===== src/rtl/fp_norm_sequencer.sv =====
// Multi-cycle significand normalizer: byte-serial leading-one search (MSB byte first)
// followed by a single shift/exponent-adjust cycle, with valid/ready on both sides.
module fp_norm_sequencer #(
    parameter int MANT_POS = 23,
    parameter int EXP_W    = 8
) (
    input  logic             clk,
    input  logic             rst,
    input  logic             in_valid,
    output logic             in_ready,
    input  logic [31:0]      in_sig,
    input  logic [EXP_W-1:0] in_exp,
    output logic             out_valid,
    input  logic             out_ready,
    output logic [31:0]      out_sig,
    output logic [EXP_W-1:0] out_exp,
    output logic             out_zero,
    output logic             out_unf,
    output logic             out_ovf,
    output logic             busy
);

    typedef enum logic [1:0] {IDLE, SCAN, CALC, DONE} state_t;

    localparam int             XW      = EXP_W + 1;
    localparam logic [5:0]     MANT_P  = 6'(MANT_POS);
    localparam logic [XW-1:0]  EXP_MAX = XW'((1 << EXP_W) - 1);

    state_t           state;
    logic [31:0]      sig_r;
    logic [EXP_W-1:0] exp_r;
    logic [4:0]       pos_r;
    logic [1:0]       idx_r;

    // Shared 8-bit priority encoder applied to the currently selected byte
    logic [7:0] cur_byte;
    logic [2:0] hi_bit;
    logic       byte_nz;

    always_comb begin
        cur_byte = sig_r[{idx_r, 3'b000} +: 8];
        byte_nz  = |cur_byte;
        hi_bit   = '0;
        for (int unsigned i = 0; i < 8; i++) begin
            if (cur_byte[i]) hi_bit = 3'(i);
        end
    end

    logic [5:0]    pos_x;
    logic [5:0]    d;
    logic          shift_left;
    logic [XW-1:0] exp_x;
    logic [XW-1:0] d_x;
    logic [XW-1:0] exp_dn;
    logic [XW-1:0] exp_up;

    always_comb begin
        pos_x      = {1'b0, pos_r};
        shift_left = (pos_x <= MANT_P);
        d          = shift_left ? (MANT_P - pos_x) : (pos_x - MANT_P);
        exp_x      = {1'b0, exp_r};
        d_x        = XW'(d);
        exp_dn     = exp_x - d_x;
        exp_up     = exp_x + d_x;
    end

    always_ff @(posedge clk or posedge rst) begin
        if (rst) begin
            state     <= IDLE;
            in_ready  <= 1'b1;
            busy      <= 1'b0;
            out_valid <= 1'b0;
            out_sig   <= '0;
            out_exp   <= '0;
            out_zero  <= 1'b0;
            out_unf   <= 1'b0;
            out_ovf   <= 1'b0;
            sig_r     <= '0;
            exp_r     <= '0;
            pos_r     <= '0;
            idx_r     <= '0;
        end else begin
            case (state)
                IDLE: begin
                    if (in_valid) begin
                        sig_r    <= in_sig;
                        exp_r    <= in_exp;
                        idx_r    <= 2'd3;
                        in_ready <= 1'b0;
                        busy     <= 1'b1;
                        state    <= SCAN;
                    end
                end
                SCAN: begin
                    if (byte_nz) begin
                        pos_r <= {idx_r, hi_bit};
                        state <= CALC;
                    end else if (idx_r == 2'd0) begin
                        out_sig   <= '0;
                        out_exp   <= '0;
                        out_zero  <= 1'b1;
                        out_unf   <= 1'b0;
                        out_ovf   <= 1'b0;
                        out_valid <= 1'b1;
                        state     <= DONE;
                    end else begin
                        idx_r <= idx_r - 2'd1;
                    end
                end
                CALC: begin
                    out_valid <= 1'b1;
                    out_zero  <= 1'b0;
                    state     <= DONE;
                    if (shift_left) begin
                        out_sig <= sig_r << d;
                        if (exp_x < d_x) begin
                            out_exp <= '0;
                            out_unf <= 1'b1;
                        end else begin
                            out_exp <= EXP_W'(exp_dn);
                        end
                    end else begin
                        out_sig <= sig_r >> d;
                        if (exp_up > EXP_MAX) begin
                            out_exp <= '1;
                            out_ovf <= 1'b1;
                        end else begin
                            out_exp <= EXP_W'(exp_up);
                        end
                    end
                end
                DONE: begin
                    if (out_ready) begin
                        out_valid <= 1'b0;
                        out_zero  <= 1'b0;
                        out_unf   <= 1'b0;
                        out_ovf   <= 1'b0;
                        in_ready  <= 1'b1;
                        busy      <= 1'b0;
                        state     <= IDLE;
                    end
                end
                default: state <= IDLE;
            endcase
        end
    end

endmodule


===== config.mk =====
export PLATFORM = asap7
export DESIGN_NAME = fp_norm_sequencer
export DESIGN_NICKNAME = d
export VERILOG_FILES = /design/src/rtl/fp_norm_sequencer.sv
export SDC_FILE = /design/constraint.sdc
export NUM_CORES = 1
export LEC_CHECK = 0
export BUFFER_PORTS_ARGS = -buffer_cell BUFx2_ASAP7_75t_R
export CORE_MARGIN = 3
export CORE_UTILIZATION = 55
export CORNER = TC
export CTS_CLUSTER_DIAMETER = 8
export CTS_CLUSTER_SIZE = 25
export DETAILED_ROUTE_END_ITERATION = 7
export PLACE_DENSITY = 0.81
export REMOVE_ABC_BUFFERS = 1
export SLEW_MARGIN = 15
export SYNTH_ARGS = -nofsm -noshare
export SYNTH_HDL_FRONTEND = slang
export SYNTH_SLANG_ARGS = --single-unit

===== constraint.sdc =====
# times in ps, capacitances in fF
create_clock -name clk -period 580 [get_ports clk]
set_clock_uncertainty 5 [all_clocks]
set_input_delay 58 -clock clk [delete_from_list [all_inputs] [get_ports clk]]
set_output_delay 58 -clock clk [all_outputs]
set_load 10 [all_outputs]

# Word level (Yosys, flattened, before mapping)
# Index checks and enable logic that the tools add are counted.
# Widths: inputs -> output; s select.
# totals
regBits,95
in_bits,44
out_inout_bits,46
word_cells,98
# op_classes
addsub,5
order_cmp,3
eq_ne,13
n_shift,3
muxes,45
reduce_logical,16
# ops
op,n
$mux 32,3
$pmux 32 s2,1
$mux 8,5
$shiftx 32x6->8,1
$shl 32x6->32,1
$shr 32x6->32,1
$mux 3,6
$ne 2x2->1 const B,9
$pmux 8 s2,1
$mux 2,7
$mux 1,13
$pmux 1 s3,4
$reduce_and 6->1,2
$add 8x6->9,1
$gt 9x8->1 const B,1
$reduce_and 3->1,3
$lt 8x6->1,1
$pmux 2 s4,1
$reduce_and 4->1,2
$reduce_or 8->1,1
$sub 8x6->8,1
$mux 6,1
$reduce_bool 2->1,3
$sub 5x5->6 const A,1
other kinds (11),15

# Longest topological paths before layout
# Gate-level depths: netlist of run 1.
# logic_depth
depth_word,8
mapped_depth,15
depth_no_buf,13

# Worst setup path before layout of run 1
# OpenSTA, ideal clock, no wires.
# synth_path
path_kind,reg-to-reg
from,register pos_r[4]
to,register out_exp[0]
setup_time_ps,20.4
t_arrival_ps,532.7
required_ps,554.6
path_slack_ps,21.9
path_stages_with_launch,16
path_buffers,2
period_less_slack_ps,558.1
path_cell_list,DFFASRHQNx1 BUFx3 NOR2x1 AO21x1 BUFx2 NAND2x1 INVx2 FAx1 FAx1 AO211x2 OR2x2 OA211x2 OR3x1 NOR3x1 OA211x2 AO21x1
# synth_between
elab_chain_len,7
elab_cells_between_ends,12
classes_between,add/sub (4); order compare (3); mux (5)
# synth_lines
item,line_no,text
"start, declared",32,logic [4:0] pos_r;
"start signal, assigned",96,"pos_r <= {idx_r, hi_bit};"
$sub 5x5->6 / $le 5x5->1 (equally long branches),"60, 59",
$mux 6,60,d = shift_left ? (MANT_P - pos_x) : (pos_x - MANT_P);
$add 8x6->9,64,exp_up = exp_x + d_x;
$gt 9x8->1,124,if (exp_up > EXP_MAX) begin
$mux 8,124,
$mux 8 (*),114,if (shift_left) begin
$pmux 8 s2 (*),83,case (state)
"end signal, assigned",120,out_exp <= EXP_W'(exp_dn);
"end signal, assigned",128,out_exp <= EXP_W'(exp_up);
"end, declared",16,"output logic [EXP_W-1:0] out_exp,"
# Mark *: on every way between the ends. The rest lies on a longest branch, timed or not.
# A chain may end at the register's enable or synchronous reset.

# Final worst setup path of run 1
# layout_path
from,register pos_r[1]
to,register out_exp[3]
# The elaborated chain is that of the path after synthesis.

==> results.py, run 1 <==
metrics = {
    "clock_tree": {
        "clock-sinks": 95,
        "cts_buffer_depth": 2,
        "cts_setup_buffers": 0,
        "worstSkewPairLatency_ps": 68,
        "cts_made_buffers": 9,
        "cts_tree": "built",
        "clk_pin_slew_ps": 29,
        "cts_root_buf": "BUFx4",
        "cts-htree-levels": 3,
    },
    "worst_setup_path": {
        "critPathRequiredTime_ps": 625,
        "critPathMaxFanout": 11,
        "cp_num_cells": 13,
        "r2r-start": "pos_r[1]$_DFFE_PP0P_",
        "crit_type": "reg2reg",
        "crit_buf_inv": 2,
        "crit_family": "compound AO/OA/AOI/OAI gates",
        "worstSetupStartpoint": "pos_r[1]$_DFFE_PP0P_",
        "r2r_slack_ps": 15,
        "r2r_cells": 13,
        "path_cells": "INVx1, AO21x1, NAND2x1, INVx2, FAx1, FAx1, OR2x2, AO21x1, OA211x2, OR3x1, NOR3x1, AO221x1, OA21x2",
        "slowest_delay_ps": 97,
        "cp.arrival_ps": 611,
        "slowest_stage": "DFFASRHQNx1",
        "setup.worst_path.start_class": "flip-flop",
        "endpoint_kind": "flip-flop",
    },
    "routing": {
        "drtIter0Drc": 409,
        "highest_layer": "M6",
        "drt_wl_total_um": 3310,
        "vias": 10600,
        "wl_m4_um": 572,
        "drc": 0,
        "wirelength_m2_um": 1080,
        "route.m3.wl_um": 1530,
        "wire_per_inst_um": 2.58,
        "avgViaCountPerCell": 8.29,
        "ant_nets": 0,
        "dr.pass1.iters": 4,
    },
    "final_layout": {
        "fin_cells": 1279,
        "drive_above_1_share_pct": 36.5,
        "final_area_sq_um": 137,
        "fin_nets": 1217,
        "synthToLayoutAreaGrowth_pct": 9.15,
        "num_antenna_cells": 0,
        "final_cell_mix": "OA21x2, NAND2x1, BUFx2, INVx1",
        "layout_commonest_cell": "OA21x2",
        "utilization_pct": 61.1,
    },
    "floorplan": {
        "start_util_pct": 56.0,
        "core-area_sq_um": 224,
        "die_area_sq_um": 445,
        "dieHeight_um": 21.1,
        "fp.dieW_um": 21.1,
        "io_pins": 90,
        "row_count": 55,
    },
    "timing": {
        "slew_headroom_pct": 32.4,
        "hold_viol_final": 0,
        "timing.final.crit_share_pct": 97.5,
        "grt_setup_unrepaired": "false",
        "period_minus_slack_ps": 565,
        "drv_slew": 0,
        "hold_slack_ps": 3.13,
        "fmax_ghz": 1.77,
        "setup-violations-final": 0,
        "worst_pin_slew_ps": 216,
    },
    "yosys": {
        "synth_xor_area_share_pct": 0.768,
        "synthAdderAreaFrac_pct": 1.19,
        "synth_comb_area_leader": "compound AO/OA/AOI/OAI gates",
        "syn_area_per_cell_sq_um": 0.122,
        "synth_compound_area_share_pct": 37.9,
        "synthSimpleGateAreaFrac_pct": 22.5,
        "ys_types": 42,
        "synth_seq_area_share_pct": 28.8,
        "ys_ff_latch": 95,
        "syn-cell-area_sq_um": 125,
        "ys_warn_count": 1,
        "synthCells": 1024,
    },
    "worst_hold_path": {
        "worst_hold_path_type": "in2reg",
        "holdCritStartpoint": "in_sig[12]",
        "holdPathStages": 2,
    },
    "placed_design": {
        "dp_hpwl_um": 2540,
        "placed_cell_area_sq_um": 134,
        "dp_cells": 1252,
        "port_buffers": 89,
        "gp_congestion": 0.621,
    },
    "grt": {
        "grt_pass1_wl_um": 4890,
        "grt_start_max_net_pins": 83,
        "grt_pass1_vias": 8725,
        "grt_use_total_pct": 8.39,
        "grt-ovfl-total": 0,
    },
    "pwr": {
        "p_leak_uw": 0.100,
        "p_per_area_nw_per_um2": 17400,
        "ir_worst_vdd_uv": 6610,
    },
    "status": {
        "outcome": "completed",
    },
    "flow_run": {
        "drv_cap": 0,
    },
}
[layer usage]
metal	up-vias	GRT usage, %
M7	-	0
M3	984	15.9
M2	5655	18.8
M4	111	3.97
M5	2	2.30
M6	0	0
M1	3850	-
[state kept, by name, summed over array words and instances, names as in the netlist]
signal,flops
exp_r,8
out_zero,1
pos_r,5
sig_r,32
out_exp,8
idx_r,2
out_unf,1
state,2
in_ready,1
out_ovf,1
busy,1
out_valid,1
out_sig,32
[area by class of cell]
class / instances / area [sq um]
Inverter: 99 / 4.37
Multi-Input combinational cell: 742 / 78.1
Clock buffer: 10 / 1.09
Tap cell: 110 / 3.21
Sequential cell: 95 / 36.0
Clock inverter: 3 / 0.262
Fill cell: 1287 / 87.0
Timing Repair Buffer: 125 / 9.49
Tie cell: 95 / 4.16
[timing repair]
action,4_1_cts,5_1_grt
hold endpoints to repair,0,14
hold buffers,0,14
gates resized for setup,0,0
[per-stage QoR]
stage / TNS, ps / total power [uW] / setup WS, ps
after floorplan: -21166 / 1990 / -689
after global placement: 0 / 2240 / 38.0
after detailed placement: 0 / 2250 / 26.0
after CTS: 0 / 2350 / 20.0
after global routing: 0 / 2440 / 0.117
final: 0 / 2380 / 14.6
[cell families after synthesis]
kind of cell	after synthesis
DFF	95
AOI/OAI and AO/OA	414
and+or+nand+nor	314
buffers and inverters	186
xor gates and xnor gates	6
adders and majority gates	8
other	1
[Yosys cell counts (all sizes together)]
library cell    n  area, sq um
AND4            4        0.408
AO32           14         1.63
AOI21          18         2.10
AO31            1        0.233
MAJ             2        0.262
NOR2           13         1.14
OA33            2        0.292
XNOR2           6        0.962
OA21          146         14.9
NAND3           2        0.321
NOR3            5        0.802
TIEHI           1       0.0437
AO22           13         1.71
OA22            2        0.292
DFFASRHQN      95         36.0
OR3            53         4.64
AND3           59         5.16
AND2           33         2.89
BUF            87         6.75
INV            99         4.34
AOI211          4        0.700
OR2            19         1.66
NAND2         115         10.1
AO21           84         7.35
AOI221          1        0.204
AOI22           9         1.31
OAI22           1        0.146
OAI21          16         1.87
AO211           2        0.467
OA31           10         2.19
AND5            1        0.117
AO221          28         4.08
FA              6         1.22
AO33            1        0.146
OA211          52         6.07
AO222          10         1.75
OR4            10         1.02
[where the power goes]
| part | internal, uW | switching (uW) |
|---|---|---|
| Combinational | 815 | 1020 |
| Clock | 36.5 | 63.2 |
| Sequential | 331 | 115 |
| Total | 1180 | 1190 |
[path summary, 6_finish.rpt]
| check | end |
|---|---|
| setup / recovery | out_exp[3]$_DFFE_PP0P_ |
| hold / removal | sig_r[12]$_DFFE_PP0P_ |
| setup reg to reg | out_exp[3]$_DFFE_PP0P_ |
| hold reg to reg | out_sig[10]$_DFFE_PP0P_ |
| max in group asynchronous | out_sig[12]$_DFFE_PP0P_ |
| min in group asynchronous | exp_r[7]$_DFFE_PP0P_ |
(Power assumes the default switching activity.)
==> inputs of run 2 (changes only) <==
--- a/config.mk
+++ b/config.mk
@@ -13,6 +13,7 @@
 export CTS_CLUSTER_SIZE = 25
 export DETAILED_ROUTE_END_ITERATION = 7
 export PLACE_DENSITY = 0.81
+export RECOVER_POWER = 100
 export REMOVE_ABC_BUFFERS = 1
 export SLEW_MARGIN = 15
 export SYNTH_ARGS = -nofsm -noshare
==> results.py, run 2 (synthesis gave the netlist of run 1 again) <==
metrics = {
    "clock_tree": {
        "cts_resized": 0,
        "cts_root_buf": "BUFx4",
        "clk_pin_slew_ps": 29,
        "cts_tree": "built",
        "worstSkewPairLatency_ps": 68,
        "clock-sinks": 95,
        "holdBufCountCts": 0,
        "cts_setup_buffers": 0,
        "cts_made_buffers": 9,
        "cts-htree-levels": 3,
        "cts_buffer_depth": 2,
    },
    "worst_hold_path": {
        "worst_hold_path_type": "in2reg",
        "holdPathStages": 2,
        "holdCritStartpoint": "in_sig[12]",
        "hold_end": "sig_r[12]$_DFFE_PP0P_",
    },
    "routing": {
        "avgViaCountPerCell": 8.33,
        "drt_wl_total_um": 3310,
        "dr.pass1.iters": 4,
        "wire_per_inst_um": 2.59,
        "drc": 0,
        "ant_nets": 0,
        "vias": 10700,
        "drtIter0Drc": 401,
    },
    "floorplan": {
        "row_count": 55,
        "die_area_sq_um": 445,
        "start_util_pct": 56.0,
        "io_pins": 90,
        "core-area_sq_um": 224,
        "fp.dieW_um": 21.1,
        "dieHeight_um": 21.1,
    },
    "worst_setup_path": {
        "r2r_slack_ps": 15,
        "crit_type": "reg2reg",
        "crit_family": "compound AO/OA/AOI/OAI gates",
        "path_cells": "INVx1, AO21x1, NAND2x1, INVx2, FAx1, FAx1, OR2x2, AO21x1, OA211x2, OR3x1, NOR3x1, AO221x1, OA21x2",
        "crit_buf_inv": 2,
        "critPathRequiredTime_ps": 625,
        "r2r_cells": 13,
        "critPathMaxFanout": 11,
        "slowest_stage": "DFFASRHQNx1",
        "slowest_delay_ps": 98,
        "cp.arrival_ps": 611,
        "setup.worst_path.start_class": "flip-flop",
        "r2r_end": "out_exp[3]$_DFFE_PP0P_",
        "r2r-start": "pos_r[1]$_DFFE_PP0P_",
        "endpoint_kind": "flip-flop",
    },
    "timing": {
        "hold_viol_final": 0,
        "setup-violations-final": 0,
        "period_minus_slack_ps": 565,
        "grt_setup_unrepaired": "false",
        "fmax_ghz": 1.77,
        "setup_slack_ps": 14.6,
        "timing.final.crit_share_pct": 97.5,
        "hold_slack_ps": 3.06,
        "slew_headroom_pct": -71.6,
        "drv_slew": 146,
        "worst_pin_slew_ps": 549,
    },
    "placed_design": {
        "place_ws_ps": 26.0,
        "dp_hpwl_um": 2540,
        "gp_congestion": 0.621,
        "port_buffers": 89,
        "dp_cells": 1252,
    },
    "final_layout": {
        "num_antenna_cells": 0,
        "fillers": 1292,
        "final_cell_mix": "OA21x2, NAND2x1, BUFx2, INVx1",
        "layout_commonest_cell": "OA21x2",
        "fin_cells": 1279,
        "reg_top3": "out_sig: 32 flops, sig_r: 32 flops",
        "drive_above_1_share_pct": 36.4,
        "synthToLayoutAreaGrowth_pct": 9.00,
        "fin_nets": 1217,
    },
    "grt": {
        "grt_pass1_vias": 8725,
        "grt-ovfl-total": 0,
        "grt_pass1_wl_um": 4890,
        "grt_start_max_net_pins": 83,
        "grt_use_total_pct": 8.39,
    },
    "pwr": {
        "p_leak_uw": 0.0997,
        "p_per_area_nw_per_um2": 17400,
        "ir_worst_vdd_uv": 6590,
    },
    "flow_run": {
        "drv_cap": 1,
    },
    "status": {
        "outcome": "finished with violations",
        "violations": "capacitance limit, slew limit",
    },
}
==> run 2: changes by cell type in the layout (fill, tap and decap cells not counted) <==
| cell | change |
|---|---|
| AO21x2 | -1 |
| BUFx6f | -1 |
| BUFx3 | -5 |
| INVx3 | -1 |
| INVx1 | +1 |
| AO21x1 | +1 |
| BUFx2 | +6 |
==> run 2: per-stage QoR <==
step	TNS, ps	cell area, sq um	power [uW]	util (%)
global placement	0	134	2240	60.0
finish	0	137	2380	61.0
CTS	0	136	2350	60.6
detailed placement	0	134	2250	60.0
floorplan	-21166	123	1990	-
global route	0	137	2440	61.0
==> run 2: worst max path at each step <==
stage | depth (start not counted) | end | slack, ps | start
floorplan | 13 | out_exp[1]$_DFFE_PP0P_ | -689 | pos_r[0]$_DFFE_PP0P_
global route | 13 | out_exp[3]$_DFFE_PP0P_ | 0.1 | pos_r[1]$_DFFE_PP0P_
finish | 13 | out_exp[3]$_DFFE_PP0P_ | 15 | pos_r[1]$_DFFE_PP0P_
global placement | 13 | out_exp[0]$_DFFE_PP0P_ | 38 | pos_r[1]$_DFFE_PP0P_
CTS | 13 | out_exp[3]$_DFFE_PP0P_ | 20 | pos_r[1]$_DFFE_PP0P_
detailed placement | 13 | out_exp[0]$_DFFE_PP0P_ | 26 | pos_r[1]$_DFFE_PP0P_
==> run 2: final cells by class <==
cell class              instances  area (sq um)  share of cell area (%)
multi-input cells             742          78.1                    57.2
tie cells                      95          4.16                    3.04
well taps                     110          3.21                    2.35
repair buffers                125          9.35                    6.85
flip-flops and latches         95          36.0                    26.4
inverters                      99          4.34                    3.18
clock buffers                  10          1.09                   0.801
clock inverters                 3         0.262                   0.192
==> run 2: routing by layer <==
metal	track usage, %	vias up	routed length, um
M7	0	-	0
M6	0	0	0
M5	2.30	2	119
M4	3.97	115	580
M3	15.9	987	1530
M2	18.8	5703	1070
M1	-	3850	-
==> run 2: report_power, final <==
| part | total [uW] | switching (uW) | internal [uW] |
|---|---|---|---|
| clock network | 99.7 | 63.2 | 36.5 |
| registers | 446 | 115 | 331 |
| logic | 1830 | 1010 | 816 |
==> inputs of run 3 (changes only) <==
--- a/config.mk
+++ b/config.mk
@@ -7,12 +7,12 @@
 export LEC_CHECK = 0
 export BUFFER_PORTS_ARGS = -buffer_cell BUFx2_ASAP7_75t_R
 export CORE_MARGIN = 3
-export CORE_UTILIZATION = 55
+export CORE_UTILIZATION = 60
 export CORNER = TC
 export CTS_CLUSTER_DIAMETER = 8
 export CTS_CLUSTER_SIZE = 25
 export DETAILED_ROUTE_END_ITERATION = 7
-export PLACE_DENSITY = 0.81
+export PLACE_DENSITY = 0.87
 export RECOVER_POWER = 100
 export REMOVE_ABC_BUFFERS = 1
 export SLEW_MARGIN = 15
==> results.py, run 3 (synthesis gave the netlist of run 1 again) <==
metrics = {
    "status": {
        "outcome": "finished with violations",
        "violations": "capacitance limit, slew limit",
    },
    "final_layout": {
        "synthToLayoutAreaGrowth_pct": 10.9,
        "multiInputGateArea_sq_um": 78.1,
        "reg_top3": "out_sig: 32 flops, sig_r: 32 flops",
        "fillers": 1164,
        "final_cell_mix": "OA21x2, BUFx2, NAND2x1, INVx1",
        "ff_latch_area_sq_um": 36.0,
        "fin_cells": 1302,
        "drive_above_1_share_pct": 37.9,
        "layout_commonest_cell": "OA21x2",
        "num_antenna_cells": 0,
        "fin_nets": 1243,
    },
    "grt": {
        "grt_start_max_net_pins": 79,
        "grt-ovfl-total": 0,
        "grt_pass1_vias": 9106,
        "grt_pass1_wl_um": 4830,
        "grt_use_total_pct": 8.91,
    },
    "timing": {
        "period_minus_slack_ps": 558,
        "fmax_ghz": 1.79,
        "hold_slack_ps": 4.70,
        "timing.final.crit_share_pct": 96.2,
        "grt_setup_unrepaired": "false",
        "hold_viol_final": 0,
        "setup-violations-final": 0,
        "setup_slack_ps": 22.0,
        "drv_slew": 67,
        "worst_pin_slew_ps": 572,
        "slew_headroom_pct": -78.7,
        "setup-tns-final_ps": 0,
    },
    "clock_tree": {
        "cts_made_buffers": 9,
        "clk_pin_slew_ps": 31,
        "clock-sinks": 95,
        "cts-htree-levels": 3,
        "cts_tree": "built",
        "cts_buffer_depth": 2,
        "cts_root_buf": "BUFx4",
        "cts_setup_buffers": 0,
        "cts_resized": 0,
        "worstSkewPairLatency_ps": 70,
    },
    "worst_setup_path": {
        "setup.worst_path.start_class": "flip-flop",
        "cp.arrival_ps": 620,
        "critPathRequiredTime_ps": 642,
        "critPathMaxFanout": 43,
        "endpoint_kind": "flip-flop",
        "crit_type": "reg2reg",
    },
    "routing": {
        "wl_m4_um": 580,
        "vias": 10700,
        "drt_wl_total_um": 3240,
        "ant_nets": 0,
        "dr.pass1.iters": 4,
        "wire_per_inst_um": 2.49,
        "avgViaCountPerCell": 8.23,
        "drtIter0Drc": 397,
        "wirelength_m2_um": 1010,
        "route.m3.wl_um": 1500,
        "drc": 0,
    },
    "floorplan": {
        "io_pins": 90,
        "dieHeight_um": 20.4,
        "fp.dieW_um": 20.4,
        "row_count": 52,
        "die_area_sq_um": 418,
        "core-area_sq_um": 202,
        "start_util_pct": 61.9,
    },
    "placed_design": {
        "place_ws_ps": 42.3,
        "gp_congestion": 0.611,
        "port_buffers": 89,
        "dp_hpwl_um": 2470,
        "dp_cells": 1246,
    },
    "pwr": {
        "p_per_area_nw_per_um2": 17200,
        "total_power_uw": 2390,
        "p_leak_uw": 0.102,
        "ir_worst_vdd_uv": 5160,
    },
    "flow_run": {
        "drv_cap": 1,
    },
    "worst_hold_path": {
        "worst_hold_path_type": "in2reg",
    },
}
[run 3: changes by cell type in the layout (fill, tap and decap cells not counted)]
cell and delta:
BUFx6f +1, INVx5 +1, INVx6 +2, BUFx2 +27, BUFx3 -2, CKINVDCx5p33 +1
INVx3 -1
[run 3: final cells by class]
class	instances	area share, %
sequential	95	25.9
multi-input combinational	742	56.2
timing repair buffer	151	8.13
clock inverter	6	0.609
tap	104	2.18
clock buffer	10	0.787
inverter	99	3.13
tie	95	2.99
[run 3: worst max-delay path, cell delays in order, from the launching register on]
cell and delay [ps]:
DFFASRHQNx1 64, BUFx3 38, NOR2x1 23, BUFx2 33
AO21x1 33, AND2x2 27, INVx1 17, BUFx3 63
FAx1 55, AO221x1 40, OA211x2 41, OA21x2 36
AO221x1 32, AO21x1 21, OA21x2 24
[run 3: metrics by stage]
step / utilization (%) / cell area [sq um]
finish: 68.6 / 139
global route: 68.6 / 139
CTS: 67.8 / 137
floorplan: - / 123
global placement: 66.3 / 134
detailed placement: 66.3 / 134
[run 3: path summary, 6_finish.rpt]
check                                  startpoint                     end  slack (ps)  depth (start not counted)
setup / recovery             pos_r[3]$_DFFE_PP0P_  out_exp[5]$_DFFE_PP0P_          22                         14
hold / removal                          out_ready        busy$_DFFE_PP0P_           5                          3
setup reg to reg             pos_r[3]$_DFFE_PP0P_  out_exp[5]$_DFFE_PP0P_          22                         14
hold reg to reg            out_sig[9]$_DFFE_PP0P_  out_sig[9]$_DFFE_PP0P_          51                          1
max in group asynchronous                     rst  out_sig[8]$_DFFE_PP0P_         215                          3
min in group asynchronous                     rst   sig_r[31]$_DFFE_PP0P_         129                          2
[run 3: timing repair]
item                                    4_1_cts  5_1_grt
endpoints found under the setup margin        0        0
hold buffers                                 14       26
hold endpoints to repair                     14       26
[run 3: where the power goes]
group / internal (uW) / total, uW / switching [uW]
logic: 818 / 1830 / 1020
registers: 331 / 443 / 112
clock network: 40.7 / 114 / 73.3
[run 3: per-layer routing]
metal / vias up / share of wire (%) / global-route usage, %
M1: 3904 / - / -
M2: 5608 / 31 / 19.8
M3: 1065 / 46 / 16.9
M4: 126 / 18 / 3.89
M5: 6 / 4.4 / 3.01
M6: 0 / 0.093 / 0
M7: - / 0 / 0
